`config.mk`:
```
export PLATFORM = asap7
export DESIGN_NAME = trace_capture_ctrl_flat
export DESIGN_NICKNAME = d
export VERILOG_FILES = /design/src/rtl/trace_capture_ctrl_if.sv /design/src/rtl/trace_capture_ctrl.sv /design/src/flat_wrapper.sv
export SDC_FILE = /design/constraint.sdc
export NUM_CORES = 1
export LEC_CHECK = 0
export ABC_AREA = 1
export BUFFER_PORTS_ARGS = -buffer_cell BUFx2_ASAP7_75t_R
export CAP_MARGIN = 10
export CORE_UTILIZATION = 45
export CORNER = WC
export DETAILED_ROUTE_END_ITERATION = 8
export PLACE_DENSITY = 0.74
export SLEW_MARGIN = 0
export SYNTH_ARGS = -nofsm -noshare
export SYNTH_HDL_FRONTEND = slang
export SYNTH_SLANG_ARGS = --single-unit
```
`constraint.sdc`:
```
# times in ps, capacitances in fF
create_clock -name clk -period 1260 [get_ports clk]
set_input_delay 63 -clock clk [delete_from_list [all_inputs] [get_ports clk]]
set_output_delay 63 -clock clk [all_outputs]
set_load 1 [all_outputs]
```
`src/rtl/trace_capture_ctrl_if.sv`:
```
// Output stream of the trace capture controller: FIFO head to host-side consumer.
// Build macro TRACE_TIMESTAMP_EN adds the m_timestamp field.
interface trace_capture_ctrl_if #(
  parameter int unsigned PC_WIDTH    = 64,
  parameter int unsigned INSTR_WIDTH = 32
`ifdef TRACE_TIMESTAMP_EN
  , parameter int unsigned CNT_WIDTH = 32
`endif
);
  logic                   m_valid;
  logic                   m_ready;
  logic [PC_WIDTH-1:0]    m_pc;
  logic [INSTR_WIDTH-1:0] m_instr;
`ifdef TRACE_TIMESTAMP_EN
  logic [CNT_WIDTH-1:0]   m_timestamp;

  modport master (output m_valid, m_pc, m_instr, m_timestamp, input m_ready);
  modport slave  (input m_valid, m_pc, m_instr, m_timestamp, output m_ready);
`else
  modport master (output m_valid, m_pc, m_instr, input m_ready);
  modport slave  (input m_valid, m_pc, m_instr, output m_ready);
`endif
endinterface

```
`src/rtl/trace_capture_ctrl.sv`:
```
// Commit-trace capture: filter gating, FIFO buffering, start/stop/drain control and counters.
// Build macro TRACE_TIMESTAMP_EN stores a capture-cycle timestamp with each entry.
module trace_capture_ctrl #(
  parameter int unsigned PC_WIDTH    = 64,
  parameter int unsigned INSTR_WIDTH = 32,
  parameter int unsigned FIFO_DEPTH  = 8,
  parameter int unsigned CNT_WIDTH   = 32
) (
  input  logic                   clk,
  input  logic                   rst_n,
  input  logic                   cmd_start,
  input  logic                   cmd_stop,
  input  logic                   cfg_filter_bypass,
  input  logic                   tr_valid,
  input  logic [PC_WIDTH-1:0]    tr_pc,
  input  logic [INSTR_WIDTH-1:0] tr_instr,
  input  logic                   drop_instr,
  trace_capture_ctrl_if.master   m,
  output logic                   busy,
  output logic                   overflow,
  output logic [CNT_WIDTH-1:0]   kept_cnt,
  output logic [CNT_WIDTH-1:0]   dropped_cnt,
  output logic [CNT_WIDTH-1:0]   overflow_cnt
);
  localparam int unsigned AW = $clog2(FIFO_DEPTH);
  localparam logic [AW:0]          PTR_ONE = 1;
  localparam logic [CNT_WIDTH-1:0] CNT_ONE = 1;

  typedef enum logic [1:0] {S_IDLE, S_RUN, S_DRAIN} state_t;

  state_t                 r_state, w_state_nxt;
  logic [AW:0]            r_wr_ptr, r_rd_ptr;
  logic [PC_WIDTH-1:0]    r_pc_mem    [FIFO_DEPTH];
  logic [INSTR_WIDTH-1:0] r_instr_mem [FIFO_DEPTH];
  logic w_empty, w_full, w_valid, w_pop, w_push, w_lost, w_keep, w_discard, w_start, w_run;

  function automatic logic [CNT_WIDTH-1:0] sat_inc(input logic [CNT_WIDTH-1:0] v);
    return (v == '1) ? v : v + CNT_ONE;
  endfunction

  // Wrap bit distinguishes full from empty when the index bits match.
  assign w_empty   = (r_wr_ptr == r_rd_ptr);
  assign w_full    = (r_wr_ptr[AW] != r_rd_ptr[AW]) && (r_wr_ptr[AW-1:0] == r_rd_ptr[AW-1:0]);
  assign w_run     = (r_state == S_RUN);
  assign w_keep    = w_run & tr_valid & (cfg_filter_bypass | ~drop_instr);
  assign w_discard = w_run & tr_valid & ~(cfg_filter_bypass | ~drop_instr);
  assign w_valid   = ~w_empty & (r_state != S_IDLE);
  assign w_pop     = w_valid & m.m_ready;
  assign w_push    = w_keep & (~w_full | w_pop);
  assign w_lost    = w_keep & w_full & ~w_pop;
  assign w_start   = (r_state == S_IDLE) & cmd_start & ~cmd_stop;

  always_ff @(posedge clk) begin
    if (!rst_n) r_state <= S_IDLE;
    else        r_state <= w_state_nxt;
  end

  always_comb begin
    w_state_nxt = r_state;
    busy        = 1'b0;
    unique case (r_state)
      S_IDLE:  if (cmd_start && !cmd_stop) w_state_nxt = S_RUN;
      S_RUN: begin
        busy = 1'b1;
        if (cmd_stop) w_state_nxt = S_DRAIN;
      end
      S_DRAIN: begin
        busy = 1'b1;
        if (w_empty) w_state_nxt = S_IDLE;
      end
      default: w_state_nxt = S_IDLE;
    endcase
  end

  always_ff @(posedge clk) begin
    if (!rst_n || w_start) begin
      r_wr_ptr     <= '0;
      r_rd_ptr     <= '0;
      overflow     <= 1'b0;
      kept_cnt     <= '0;
      dropped_cnt  <= '0;
      overflow_cnt <= '0;
    end else begin
      if (w_push)    r_wr_ptr     <= r_wr_ptr + PTR_ONE;
      if (w_pop)     r_rd_ptr     <= r_rd_ptr + PTR_ONE;
      if (w_push)    kept_cnt     <= sat_inc(kept_cnt);
      if (w_discard) dropped_cnt  <= sat_inc(dropped_cnt);
      if (w_lost) begin
        overflow_cnt <= sat_inc(overflow_cnt);
        overflow     <= 1'b1;
      end
    end
  end

  always_ff @(posedge clk) begin
    if (w_push) begin
      r_pc_mem[r_wr_ptr[AW-1:0]]    <= tr_pc;
      r_instr_mem[r_wr_ptr[AW-1:0]] <= tr_instr;
    end
  end

  // Head is gated so outputs read zero while empty, including straight after reset.
  assign m.m_valid = w_valid;
  assign m.m_pc    = w_valid ? r_pc_mem[r_rd_ptr[AW-1:0]]    : '0;
  assign m.m_instr = w_valid ? r_instr_mem[r_rd_ptr[AW-1:0]] : '0;

`ifdef TRACE_TIMESTAMP_EN
  logic [CNT_WIDTH-1:0] r_ts;
  logic [CNT_WIDTH-1:0] r_ts_mem [FIFO_DEPTH];

  always_ff @(posedge clk) begin
    if (!rst_n || w_start) r_ts <= '0;
    else                   r_ts <= r_ts + CNT_ONE;
  end

  always_ff @(posedge clk) begin
    if (w_push) r_ts_mem[r_wr_ptr[AW-1:0]] <= r_ts;
  end

  assign m.m_timestamp = w_valid ? r_ts_mem[r_rd_ptr[AW-1:0]] : '0;
`endif
endmodule

```
`src/flat_wrapper.sv`:
```
// flat-port wrapper written by rule: the top's interface ports become plain ports
module trace_capture_ctrl_flat 
#(
  parameter int unsigned PC_WIDTH    = 64,
  parameter int unsigned INSTR_WIDTH = 32,
  parameter int unsigned FIFO_DEPTH  = 8,
  parameter int unsigned CNT_WIDTH   = 32
)
  (clk, rst_n, cmd_start, cmd_stop, cfg_filter_bypass, tr_valid, tr_pc, tr_instr, drop_instr, busy, overflow, kept_cnt, dropped_cnt, overflow_cnt, m_m_valid, m_m_pc, m_m_instr, m_m_ready);
  trace_capture_ctrl_if #(.PC_WIDTH(PC_WIDTH), .INSTR_WIDTH(INSTR_WIDTH)) m_i ();
  input  logic clk;
  input  logic rst_n;
  input  logic cmd_start;
  input  logic cmd_stop;
  input  logic cfg_filter_bypass;
  input  logic tr_valid;
  input  logic [PC_WIDTH-1:0] tr_pc;
  input  logic [INSTR_WIDTH-1:0] tr_instr;
  input  logic drop_instr;
  output logic busy;
  output logic overflow;
  output logic [CNT_WIDTH-1:0] kept_cnt;
  output logic [CNT_WIDTH-1:0] dropped_cnt;
  output logic [CNT_WIDTH-1:0] overflow_cnt;
  output wire logic [$bits(m_i.m_valid)-1:0] m_m_valid;
  output wire logic [$bits(m_i.m_pc)-1:0] m_m_pc;
  output wire logic [$bits(m_i.m_instr)-1:0] m_m_instr;
  input wire logic [$bits(m_i.m_ready)-1:0] m_m_ready;
  assign m_m_valid = m_i.m_valid;
  assign m_m_pc = m_i.m_pc;
  assign m_m_instr = m_i.m_instr;
  assign m_i.m_ready = m_m_ready;
  trace_capture_ctrl #(.PC_WIDTH(PC_WIDTH), .INSTR_WIDTH(INSTR_WIDTH), .FIFO_DEPTH(FIFO_DEPTH), .CNT_WIDTH(CNT_WIDTH)) u_core (.clk(clk), .rst_n(rst_n), .cmd_start(cmd_start), .cmd_stop(cmd_stop), .cfg_filter_bypass(cfg_filter_bypass), .tr_valid(tr_valid), .tr_pc(tr_pc), .tr_instr(tr_instr), .drop_instr(drop_instr), .m(m_i), .busy(busy), .overflow(overflow), .kept_cnt(kept_cnt), .dropped_cnt(dropped_cnt), .overflow_cnt(overflow_cnt));
endmodule
```
; ---- Yosys cells after proc, flatten, opt, wreduce, memory -nomap -nowiden
; Memories as Yosys holds them, arrays and structs flattened. A register that Yosys moved wholly into a read port is not among the register bits.
; Cells that the tools add are included.
[word_totals]
n_memories = 2
register_bits = 107
input_bits = 104
mem_bits_rw = 768
word_cells = 71
out_inout_bits = 195
[memory_table]
columns = memory, depth, word_bits, rd, rd_ports_with_merged_regs, write_ports, line_no
row1 = u_core.r_pc_mem, 8, 64, 1, 1, 1, trace_capture_ctrl.sv:33  ; logic [PC_WIDTH-1:0] r_pc_mem [FIFO_DEPTH];
row2 = u_core.r_instr_mem, 8, 32, 1, 1, 1, trace_capture_ctrl.sv:34  ; logic [INSTR_WIDTH-1:0] r_instr_mem [FIFO_DEPTH];
[classes]
bitwise_logic = 21
mux = 13
reduce_logical = 12
add_sub_neg = 5
eq_ne = 11
[ops]
columns = op, n
row1 = 32-bit by 1-bit adder with 32-bit output (second input constant), 3
row2 = 32-bit == test (second input constant), 3
row3 = 64-bit two-way mux, 1
row4 = 32-bit two-way mux, 1
row5 = 3-bit two-way mux, 4
row6 = 1-bit bitwise AND, 10
row7 = 1-bit NOT, 9
row8 = 4-bit by 1-bit adder with 4-bit output (second input constant), 2
row9 = 2-bit two-way mux, 3
row10 = 2-bit case mux with 3 select lines, 1
row11 = 2-bit AND reduction, 3
row12 = 4-bit == test, 1
row13 = 2-bit != test (second input constant), 2
row14 = 3-bit == test, 1
row15 = 1-bit two-way mux, 3
row16 = 3-bit AND reduction, 1
row17 = 2-bit by 1-bit == test with 1-bit output (second input constant), 1
row18 = 2-bit == test (second input constant), 1
row19 = 1-bit logical AND, 2
row20 = 1-bit logical NOT, 2
row21 = 2-bit logical NOT, 1
row22 = 2-bit by 1-bit != test with 1-bit output (second input constant), 1
row23 = 1-bit bitwise OR, 2
row24 = 2-bit nonzero test, 1
row25 = other kinds (3), 3

; ---- Depth between registers and ports, before layout
; Gate-level depths: netlist of run 1.
[depth]
word_depth = 8
ltp_mapped = 12

; ---- Least setup slack after synthesis of run 1
; No wires, ideal clock.
[synth_timing]
path_type = flip-flop to flip-flop
startpoint = register u_core.dropped_cnt[0]
endpoint = register u_core.dropped_cnt[8]
path_stages_with_launch = 11
setup_ps = 29.7
slack_ps = 748.5
t_arrival_ps = 481.9
n_path_buf = 1
path_cell_list = DFFHQNx1 NOR2x1 NAND2x1 NOR2x1 NAND2x1 INVx1 NAND2x1 BUFx3 NAND2x1 NAND2x1 AND3x1
[synth_between]
elab_chain_len = 3
word_cells_on_any_way = 4
[synth_rtl]
columns = item, line_no
row1 = from (decl), trace_capture_ctrl.sv:22  ; output logic [CNT_WIDTH-1:0] dropped_cnt,
row2 = from (signal assigned), trace_capture_ctrl.sv:87  ; if (w_discard) dropped_cnt <= sat_inc(dropped_cnt);
row3 = branches (longest 3 deep; another with 32-bit by 1-bit adder with 32-bit output), n/a
; Several ways; the timed one is not identified.
; A chain may end at the register's enable or synchronous reset.

==> impl_metrics.csv, run 1 <==
group,metric,value,unit
routing,drtIter0Drc,734,
logic_synthesis,synth-simple-area-share,20.36,%
logic_synthesis,synth_nets,5636,
worst_setup_path,crit_end,"m_m_pc[28]",
routing,route.m4.wl,1278,um
logic_synthesis,synth_area_leader_cell,"DFFHQNx1",
cts,cts_tree,"built",
routing,drc,0,
global_route,grt_pass1_vias,40830,
routing,wl_m2,5453,um
sta,rsz0062_at_grt,"false",
finish,post-route-util,47.40,%
die,fp.dieH,41.11,um
logic_synthesis,syn_inst,5532,
pwr,power_density,1957,mW/mm^2
logic_synthesis,netlist_top_cells_area,"DFFHQNx1, OAI21x1, NAND2x1, AO21x1, INVx1",
worst_setup_path,r2r-start,"u_core.r_wr_ptr[1]$_SDFFE_PP0P_",
worst_setup_path,cp.arrival,851,ps
cts,clkTransAtPathRegs,25,ps
sta,slew_headroom,14.00,%
cts,htreeDepth,2,
worst_setup_path,cp.required,1197,ps
routing,vias,44160,
sta,period_share,72.50,%
logic_synthesis,syn-cell-area,688.2,um^2
worst_setup_path,cpPeakStageDelay,185,ps
logic_synthesis,synth-compound-area-share,28.88,%
pwr,ir_worst_vdd,0.001208,V
die,rows,144,
run_status,status,"completed",
sta,worst_slew_pin_slew,275.2,ps
logic_synthesis,synth_comb_area_leader,"compound AO/OA/AOI/OAI gates",
finish,layout.nets,5837,
placement,dpl_cell_area,688.1,um^2
logic_synthesis,synth.distinct_cells,27,
logic_synthesis,synth.top_cell.area_share,37.20,%
finish,area_growth_syn_to_layout,4.559,%
worst_setup_path,reg2reg_to,"u_core.r_pc_mem[1][58]$_DFFE_PP_",
logic_synthesis,synth_xor_area_share,1.169,%
cts,root_buffer,"BUFx8",
cts,clock_sinks,878,
worst_setup_path,cp_max_fo,71,
routing,drtPass1Iterations,4,
die,core_area,0.001518,mm^2
cts,numCtsBuffers,52,
logic_synthesis,synth_most_common_cell,"INVx1",
worst_setup_path,path_common_cell,"AO21x1",
global_route,grtUsageTotal,9.467,%
routing,ant_nets,0,
sta,clock_skew,21.03,ps
sta,fin_crit,913.6,ps
die,ios,299,
finish,final_cell_area,719.6,um^2
sta,slew_viol_final,0,
logic_synthesis,syn_area_per_cell,0.1244,um^2
flow_run,cap_violations,0,
logic_synthesis,synthArstFlopShare,0,%
pwr,p_leak,9871,nW
logic_synthesis,yosysWarnings,1,
routing,dr_wl_m3,6483,um
worst_hold_path,hold_path.class,"in2reg",
cts,clock_path_buffers,3,
routing,wl_per_cell,2.196,um
global_route,gr-total-overflow,0,
worst_setup_path,startpoint_type,"flip-flop",
die,die_area,0.001690,mm^2
worst_setup_path,critPathCaptureType,"primary output",
logic_synthesis,synth_seq_area_share,37.20,%
worst_setup_path,r2r_setup_slack,455,ps
cts,clk_latency,159,ps
finish,antenna_cells,0,
global_route,grt_pass1_wl,21090,um
worst_setup_path,reg2reg_depth,10,
worst_setup_path,cpMaxStageDelayCell,"DFFHQNx3",
placement,dpl.hpwl,8590,um
sta,setup_viol,0,
finish,drive_gt1_share,20.08,%
die,start_util,45.34,%
global_route,grt_max_degree,95,
sta,finalWorstSetupSlack,346.4,ps
logic_synthesis,ys.flop_type,"DFFHQNx1",
sta,hold_viol,0,
routing,routed_via_density,7.195,
worst_setup_path,critical_path_class,"reg2out",
sta,tns,0,ps
placement,place_congestion,0.5476,
die,die_w,41.11,um
logic_synthesis,synth_top_cells_by_count,"INVx1, DFFHQNx1, OAI21x1",
logic_synthesis,ys_ff_latch,878,
sta,fmax,1095,MHz
placement,pre_cts_ws,485.4,ps
routing,routed_wl,13480,um
logic_synthesis,synth-adder-area-share,0,%
worst_setup_path,crit_chain,"INVx4, BUFx5, AO21x1, AO21x1, AND3x1, AOI211x1, BUFx2",
placement,io_buffers,298,
pwr,total_power,1.408,mW
==> how the worst min path moves through the flow <==
stage,from,endpoint,slack [ps],cells past startpoint
floorplan,rst_n,u_core.r_state[0]$_SDFFE_PN0P_,68,1
global route,tr_instr[29],u_core.r_instr_mem[7][29]$_DFFE_PP_,2,3
detailed placement,u_core.dropped_cnt[21]$_SDFFE_PP0P_,u_core.dropped_cnt[21]$_SDFFE_PP0P_,87,1
CTS,tr_instr[29],u_core.r_instr_mem[7][29]$_DFFE_PP_,0.2,3
finish,tr_instr[29],u_core.r_instr_mem[7][29]$_DFFE_PP_,5,3
global placement,u_core.dropped_cnt[21]$_SDFFE_PP0P_,u_core.dropped_cnt[21]$_SDFFE_PP0P_,88,1
==> worst max-delay path: cells and delay by family (launching register included) <==
kind	cells	cell delay, ps
AND/OR/NAND/NOR	1	40
flip-flops	1	185
buffers and inverters	3	285
AO/OA/AOI/OAI	3	112
==> cells by family after synthesis <==
| group | after synthesis |
|---|---|
| compound gates | 1829 |
| simple gates | 1415 |
| buf+inv | 1360 |
| flops | 878 |
| xor+xnor | 50 |
==> report_power, final <==
group / total (mW) / internal, mW / switching [mW] / leakage [nW]
Clock: 0.512 / 0.273 / 0.239 / 465
Sequential: 0.714 / 0.702 / 0.00965 / 2250
Combinational: 0.182 / 0.0841 / 0.0905 / 7150
==> per-layer routing <==
metal  global-route usage [%]  share of wire, %  vias up
M4                      2.156               9.5      249
M7                          0                 0        -
M6                          0                 0        0
M3                      19.29                48     1987
M1                          -                 -    17790
M5                      1.329               2.0        0
M2                      23.14                40    24130
==> cell usage in the layout, fill, tap and decap left out, drive strengths merged <==
| cell type | n |
|---|---|
| AND2 | 44 |
| AND3 | 153 |
| AND4 | 4 |
| AO21 | 590 |
| AOI21 | 94 |
| AOI211 | 97 |
| BUF | 587 |
| CKINVDC | 5 |
| DFFHQN | 878 |
| INV | 1012 |
| NAND2 | 1021 |
| NAND3 | 15 |
| NOR2 | 165 |
| NOR3 | 10 |
| OA21 | 210 |
| OAI21 | 838 |
| OR2 | 1 |
| OR3 | 2 |
| XNOR2 | 5 |
| XOR2 | 45 |
==> through the flow <==
step | hold WS (ps) | cells
2_1_floorplan | 67.97 | 5532
3_3_place_gp | 87.65 | 5927
3_5_place_dp | 86.81 | 5927
4_1_cts | 0.1989 | 6137
5_1_grt | 2.034 | 6137
6_report | 5.093 | 6137
==> sequential cells by signal (all words and copies together), names as in the netlist, 2 cells and up, named ones only <==
register             flops
u_core.r_pc_mem        512
u_core.r_instr_mem     256
u_core.dropped_cnt      32
u_core.kept_cnt         32
u_core.overflow_cnt     32
u_core.r_rd_ptr          4
u_core.r_wr_ptr          4
u_core.r_state           2
==> final cells by class <==
class | instances | area [um^2]
Inverter | 1003 | 44.06
Clock inverter | 14 | 2.683
Fill cell | 7512 | 798.4
Sequential cell | 878 | 256.1
Timing Repair Buffer | 504 | 38.74
Tap cell | 361 | 10.53
Multi-Input combinational cell | 3294 | 346.9
Clock buffer | 83 | 20.53
==> what timing repair did <==
item / in CTS / in global routing
resized for setup: 0 / 0
hold buffers: 113 / 0
setup buffers: 0 / 0
endpoints found under the hold margin: 763 / 0
Note: power is estimated with default switching activity, not from simulation.
==> run 2, diff against run 1 <==
==> constraint.sdc (replaced) <==
# times in ps, capacitances in fF
create_clock -name clk -period 870 [get_ports clk]
set_input_delay 43.5 -clock clk [delete_from_list [all_inputs] [get_ports clk]]
set_output_delay 43.5 -clock clk [all_outputs]
set_load 1 [all_outputs]
==> run 2 against run 1 <==
Sequential power increased by 44%; core utilization increased by 0.74 points; final area grew 1.6%; register-to-register slack worse by 300 ps; critical path type unchanged; largest cell class unchanged; highest routed layer unchanged.
==> impl_metrics.csv, run 2 (synthesis results as in run 1) <==
group,metric,value,unit
finish,post-route-util,48.14,%
finish,finalNonFillerCells,6255,
cts,numCtsBuffers,51,
routing,ant_nets,0,
routing,drc,0,
placement,io_buffers,298,
finish,final_common_cell,"INVx1",
worst_hold_path,hold_end,"u_core.r_pc_mem[5][54]$_DFFE_PP_",
die,start_util,45.34,%
placement,dpl_cell_area,691.3,um^2
flow_run,cap_violations,0,
routing,drtPass1Iterations,4,
sta,fmax,1197,MHz
cts,clock_path_buffers,3,
pwr,power_density,2826,mW/mm^2
worst_setup_path,cp.buffers_inverters,3,
cts,clkTransAtPathRegs,25,ps
global_route,grtUsageTotal,9.611,%
die,core_area,0.001518,mm^2
sta,fin_crit,835.2,ps
sta,clock_skew,18.32,ps
die,die_area,0.001690,mm^2
cts,clk_latency,155,ps
worst_hold_path,whs_path_depth,4,
sta,whs,9.831,ps
global_route,gr-total-overflow,0,
routing,wl_per_cell,2.194,um
global_route,grt_max_degree,92,
sta,period_share,96.00,%
routing,vias,45030,
finish,antenna_cells,0,
placement,placed_cells,5955,
finish,final_cell_mix,"INVx1, DFFHQNx1, OAI21x1, NAND2x1, AO21x1",
sta,rsz0062_at_grt,"false",
worst_setup_path,critPathCaptureType,"primary output",
sta,slew_viol_final,0,
run_status,status,"completed",
worst_setup_path,startpoint_type,"flip-flop",
placement,pre_cts_ws,174.5,ps
worst_setup_path,critical_path_class,"reg2out",
finish,layout.nets,5955,
worst_hold_path,hold_path.class,"in2reg",
routing,drtIter0Drc,673,
die,die_w,41.11,um
worst_setup_path,cp.required,827,ps
placement,place_congestion,0.5467,
pwr,total_power,2.065,mW
worst_setup_path,cpPeakStageDelay,176,ps
cts,root_buffer,"BUFx8",
finish,drive_gt1_share,21.68,%
global_route,grt_pass1_wl,21490,um
worst_setup_path,path_delay_family,"buffers and inverters",
routing,routed_via_density,7.199,
die,fp.dieH,41.11,um
sta,tns,0,ps
worst_setup_path,cp_max_fo,71,
worst_hold_path,min_from,"tr_pc[54]",
placement,dpl.hpwl,9005,um
cts,htreeDepth,2,
worst_setup_path,cpMaxStageDelayCell,"DFFHQNx3",
finish,area_growth_syn_to_layout,6.186,%
worst_setup_path,r2r-start,"u_core.r_wr_ptr[1]$_SDFFE_PP0P_",
worst_setup_path,reg2reg_depth,9,
cts,cts_tree,"built",
routing,routed_wl,13720,um
worst_setup_path,path_common_cell,"AO21x1",
pwr,ir_worst_vdd,0.001780,V
sta,setup_viol,0,
die,rows,144,
global_route,grt_pass1_vias,41920,
worst_setup_path,cp.arrival,792,ps
worst_setup_path,crit_chain,"INVx4, BUFx6f, AO21x1, AO21x1, AND3x1, AOI211x1, BUFx2",
pwr,p_leak,10080,nW
sta,hold_viol,0,
worst_setup_path,r2r_setup_slack,154,ps
finish,final_cell_area,730.8,um^2
die,ios,299,
sta,worst_slew_pin_slew,300.1,ps
cts,clock_sinks,878,
sta,finalWorstSetupSlack,34.76,ps
sta,slew_headroom,6.204,%
finish,largest_register_ffs,512,
worst_setup_path,reg2reg_to,"u_core.r_instr_mem[1][28]$_DFFE_PP_",
==> run 2: changes by cell type in the layout (fill, tap and decap cells not counted), moves of 3 or more <==
cell	delta
BUFx2	+87
BUFx3	+15
BUFx6f	+12
BUFx10	+3
==> run 2: what timing repair did <==
item,4_1_cts,5_1_grt
endpoints found under the setup margin,0,8
resized for setup,0,1
endpoints found under the hold margin,781,0
setup buffers,0,0
hold buffers,204,0
==> run 2: final cells by class <==
cell class | count | area, um^2
multi-input cells | 3294 | 346.9
fillers | 7343 | 787.2
inverters | 1003 | 44.08
clock buffers | 84 | 21.68
repair buffers | 623 | 48.60
flip-flops and latches | 878 | 256.1
well taps | 361 | 10.53
clock inverters | 12 | 2.858
==> run 2: worst max path at each step <==
| stage | cells past startpoint | endpoint | slack [ps] |
|---|---|---|---|
| 2_1_floorplan | 10 | u_core.dropped_cnt[8]$_SDFFE_PP0P_ | 358 |
| 3_3_place_gp | 9 | u_core.r_instr_mem[1][28]$_DFFE_PP_ | 189 |
| 3_5_place_dp | 9 | u_core.r_instr_mem[1][28]$_DFFE_PP_ | 174 |
| 4_1_cts | 7 | m_m_instr[20] | 20 |
| 5_1_grt | 7 | m_m_instr[20] | 3 |
| 6_report | 7 | m_m_instr[20] | 35 |
==> run 2: power by group <==
part | switching (mW) | internal [mW] | total [mW]
logic | 0.134 | 0.126 | 0.267
registers | 0.0140 | 1.02 | 1.03
clock network | 0.347 | 0.418 | 0.766
==> run 2: worst min-delay path, cell delays in order <==
cell and delay (ps):
BUFx2 23, BUFx2 26, INVx1 64, OAI21x1 26
==> run 2: metal layers <==
metal  vias up  wire, um  share of wire, %  global-route usage [%]
M7           -         0                 0                       0
M6           0         0                 0                       0
M5           0       254               1.9                   1.271
M4         230      1222               8.9                   1.815
M3        1954      6620                48                   19.66
M2       24820      5626                41                   23.82
M1       18030         -                 -                       -
==> run 3, diff against run 2 <==
--- a/config.mk
+++ b/config.mk
@@ -10,6 +10,7 @@
 export CAP_MARGIN = 10
 export CORE_UTILIZATION = 45
 export CORNER = WC
+export CTS_BUF_LIST = BUFx2_ASAP7_75t_R
 export DETAILED_ROUTE_END_ITERATION = 8
 export PLACE_DENSITY = 0.74
 export SLEW_MARGIN = 0
==> run 3 against run 2 <==
Non-clock buffer count is 682 higher; setup slack worse by 14 ps; core utilization is 3.1 points higher; clock power is 22% lower; cell count is 14% higher; combinational power is 17% higher; total power is 6.4% lower; global-route usage is 0.90 points higher; flip-flop and latch count stayed put; largest power group unchanged.
==> impl_metrics.csv, run 3 (synthesis results as in run 1) <==
group,metric,value,unit
routing,drtPass1Iterations,4,
worst_setup_path,cp.required,827,ps
sta,setup_viol,0,
pwr,ir_worst_vdd,0.0009559,V
placement,io_buffers,298,
finish,largest_register_ffs,512,
die,die_area,0.001690,mm^2
sta,whs,38.03,ps
finish,multi_input_area,346.9,um^2
routing,wl_m2,5745,um
finish,drive_gt1_share,31.74,%
global_route,grt_pass1_vias,46410,
pwr,power_density,2485,mW/mm^2
worst_setup_path,critical_path_class,"reg2out",
placement,place_congestion,0.5467,
worst_setup_path,cp_max_fo,91,
pwr,p_leak,10660,nW
worst_setup_path,reg2reg_depth,14,
pwr,total_power,1.933,mW
global_route,grtUsageTotal,10.51,%
cts,htreeDepth,4,
sta,hold_viol,0,
flow_run,cap_violations,0,
worst_setup_path,cp.arrival,806,ps
worst_setup_path,cpPeakStageDelay,139,ps
die,start_util,45.34,%
worst_setup_path,crit_end,"m_m_instr[23]",
cts,clock_path_buffers,3,
placement,dpl_cell_area,691.3,um^2
worst_setup_path,r2r-start,"u_core.r_state[0]$_SDFFE_PN0P_",
global_route,gr-total-overflow,0,
finish,final_cell_area,778.2,um^2
sta,slew_headroom,1.609,%
worst_setup_path,reg2reg_to,"u_core.r_instr_mem[3][12]$_DFFE_PP_",
sta,fin_crit,849.2,ps
routing,wl_per_cell,2.115,um
routing,drtIter0Drc,648,
finish,antenna_cells,0,
routing,routed_wl,15060,um
sta,worst_slew_pin_slew,314.9,ps
cts,cts_tree,"built",
global_route,grt_pass1_wl,23350,um
worst_setup_path,critPathCaptureType,"primary output",
die,fp.dieH,41.11,um
die,die_w,41.11,um
worst_setup_path,startpoint_type,"flip-flop",
finish,fillers,7277,
run_status,status,"completed",
sta,clock_skew,27.21,ps
finish,regArea,256.1,um^2
die,rows,144,
finish,final_common_cell,"BUFx2",
placement,dpl.hpwl,9005,um
sta,fmax,1178,MHz
routing,route.m4.wl,1571,um
die,ios,299,
finish,layout.nets,6748,
worst_setup_path,crit_chain,"BUFx2, BUFx8, NAND2x1, OA21x2, OA21x2, AOI211x1, BUFx2",
routing,routed_via_density,6.957,
sta,period_share,97.61,%
cts,root_buffer,"BUFx2",
global_route,grt_max_degree,92,
die,core_area,0.001518,mm^2
routing,dr_wl_m3,7351,um
routing,ant_nets,0,
cts,numCtsBuffers,162,
sta,slew_viol_final,0,
cts,clock_sinks,878,
worst_setup_path,cpMaxStageDelayCell,"DFFHQNx3",
routing,drc,0,
routing,vias,49560,
finish,final_cell_mix,"BUFx2, INVx1, DFFHQNx1, OAI21x1, NAND2x1",
finish,area_growth_syn_to_layout,13.08,%
worst_setup_path,r2r_setup_slack,82,ps
cts,clkTransAtPathRegs,39,ps
cts,clk_latency,243,ps
sta,rsz0062_at_grt,"true",
worst_hold_path,hold_path.class,"in2reg",
run 3: area by class of cell:
type                            instances  area share (%)
Clock buffer                          247           2.314
Clock inverter                         35          0.4347
Inverter                             1003           5.726
Multi-Input combinational cell       3294           44.58
Sequential cell                       878           32.91
Tap cell                              361           1.353
Timing Repair Buffer                 1305           12.68
run 3: repair_timing:
item / 4_1_cts / 5_1_grt
hold endpoints to repair: 878 / 243
gates resized for setup: 7 / 10
hold buffers: 816 / 59
setup endpoints to repair: 96 / 93
pin swaps: 1 / 0
setup buffers: 6 / 5
run 3: metrics by stage:
| stage | setup TNS (ps) | utilization (%) | setup slack, ps | instances |
|---|---|---|---|---|
| finish | 0 | 51.26 | 20.83 | 7123 |
| global route | -390.5 | 51.26 | -25.26 | 7123 |
| global placement | 0 | 45.54 | 189.3 | 5955 |
| floorplan | 0 | - | 358.5 | 5532 |
| detailed placement | 0 | 45.54 | 174.5 | 5955 |
| CTS | 0 | 50.93 | 0.5408 | 7059 |
run 3: report_power, final:
part / internal (mW) / leakage, nW / switching [mW]
Sequential: 1.01 / 2250 / 0.0146
Combinational: 0.155 / 8140 / 0.148
Clock: 0.233 / 274 / 0.361
run 3: worst min-delay path by stage:
stage	start	end	slack, ps	cells past startpoint
global placement	rst_n	u_core.r_state[0]$_SDFFE_PN0P_	78	2
finish	tr_instr[30]	u_core.r_instr_mem[2][30]$_DFFE_PP_	38	9
detailed placement	rst_n	u_core.r_state[0]$_SDFFE_PN0P_	78	2
CTS	tr_instr[21]	u_core.r_instr_mem[3][21]$_DFFE_PP_	0.5	9
global route	tr_pc[13]	u_core.r_pc_mem[4][13]$_DFFE_PP_	0.2	10
floorplan	rst_n	u_core.r_state[0]$_SDFFE_PN0P_	48	1
run 3: metal layers:
layer | up-vias | track usage [%]
M1 | 19690 | -
M2 | 26710 | 24.73
M3 | 2731 | 21.54
M4 | 433 | 2.578
M5 | 2 | 2.222
M6 | 0 | 0
M7 | - | 0
run 3: worst max-delay path: cells and delay by family, from the launching register on:
| family | cells | cell delay, ps |
|---|---|---|
| AND/OR/NAND/NOR | 1 | 66 |
| flip-flops | 1 | 139 |
| AO/OA/AOI/OAI | 3 | 112 |
| buffers and inverters | 3 | 163 |
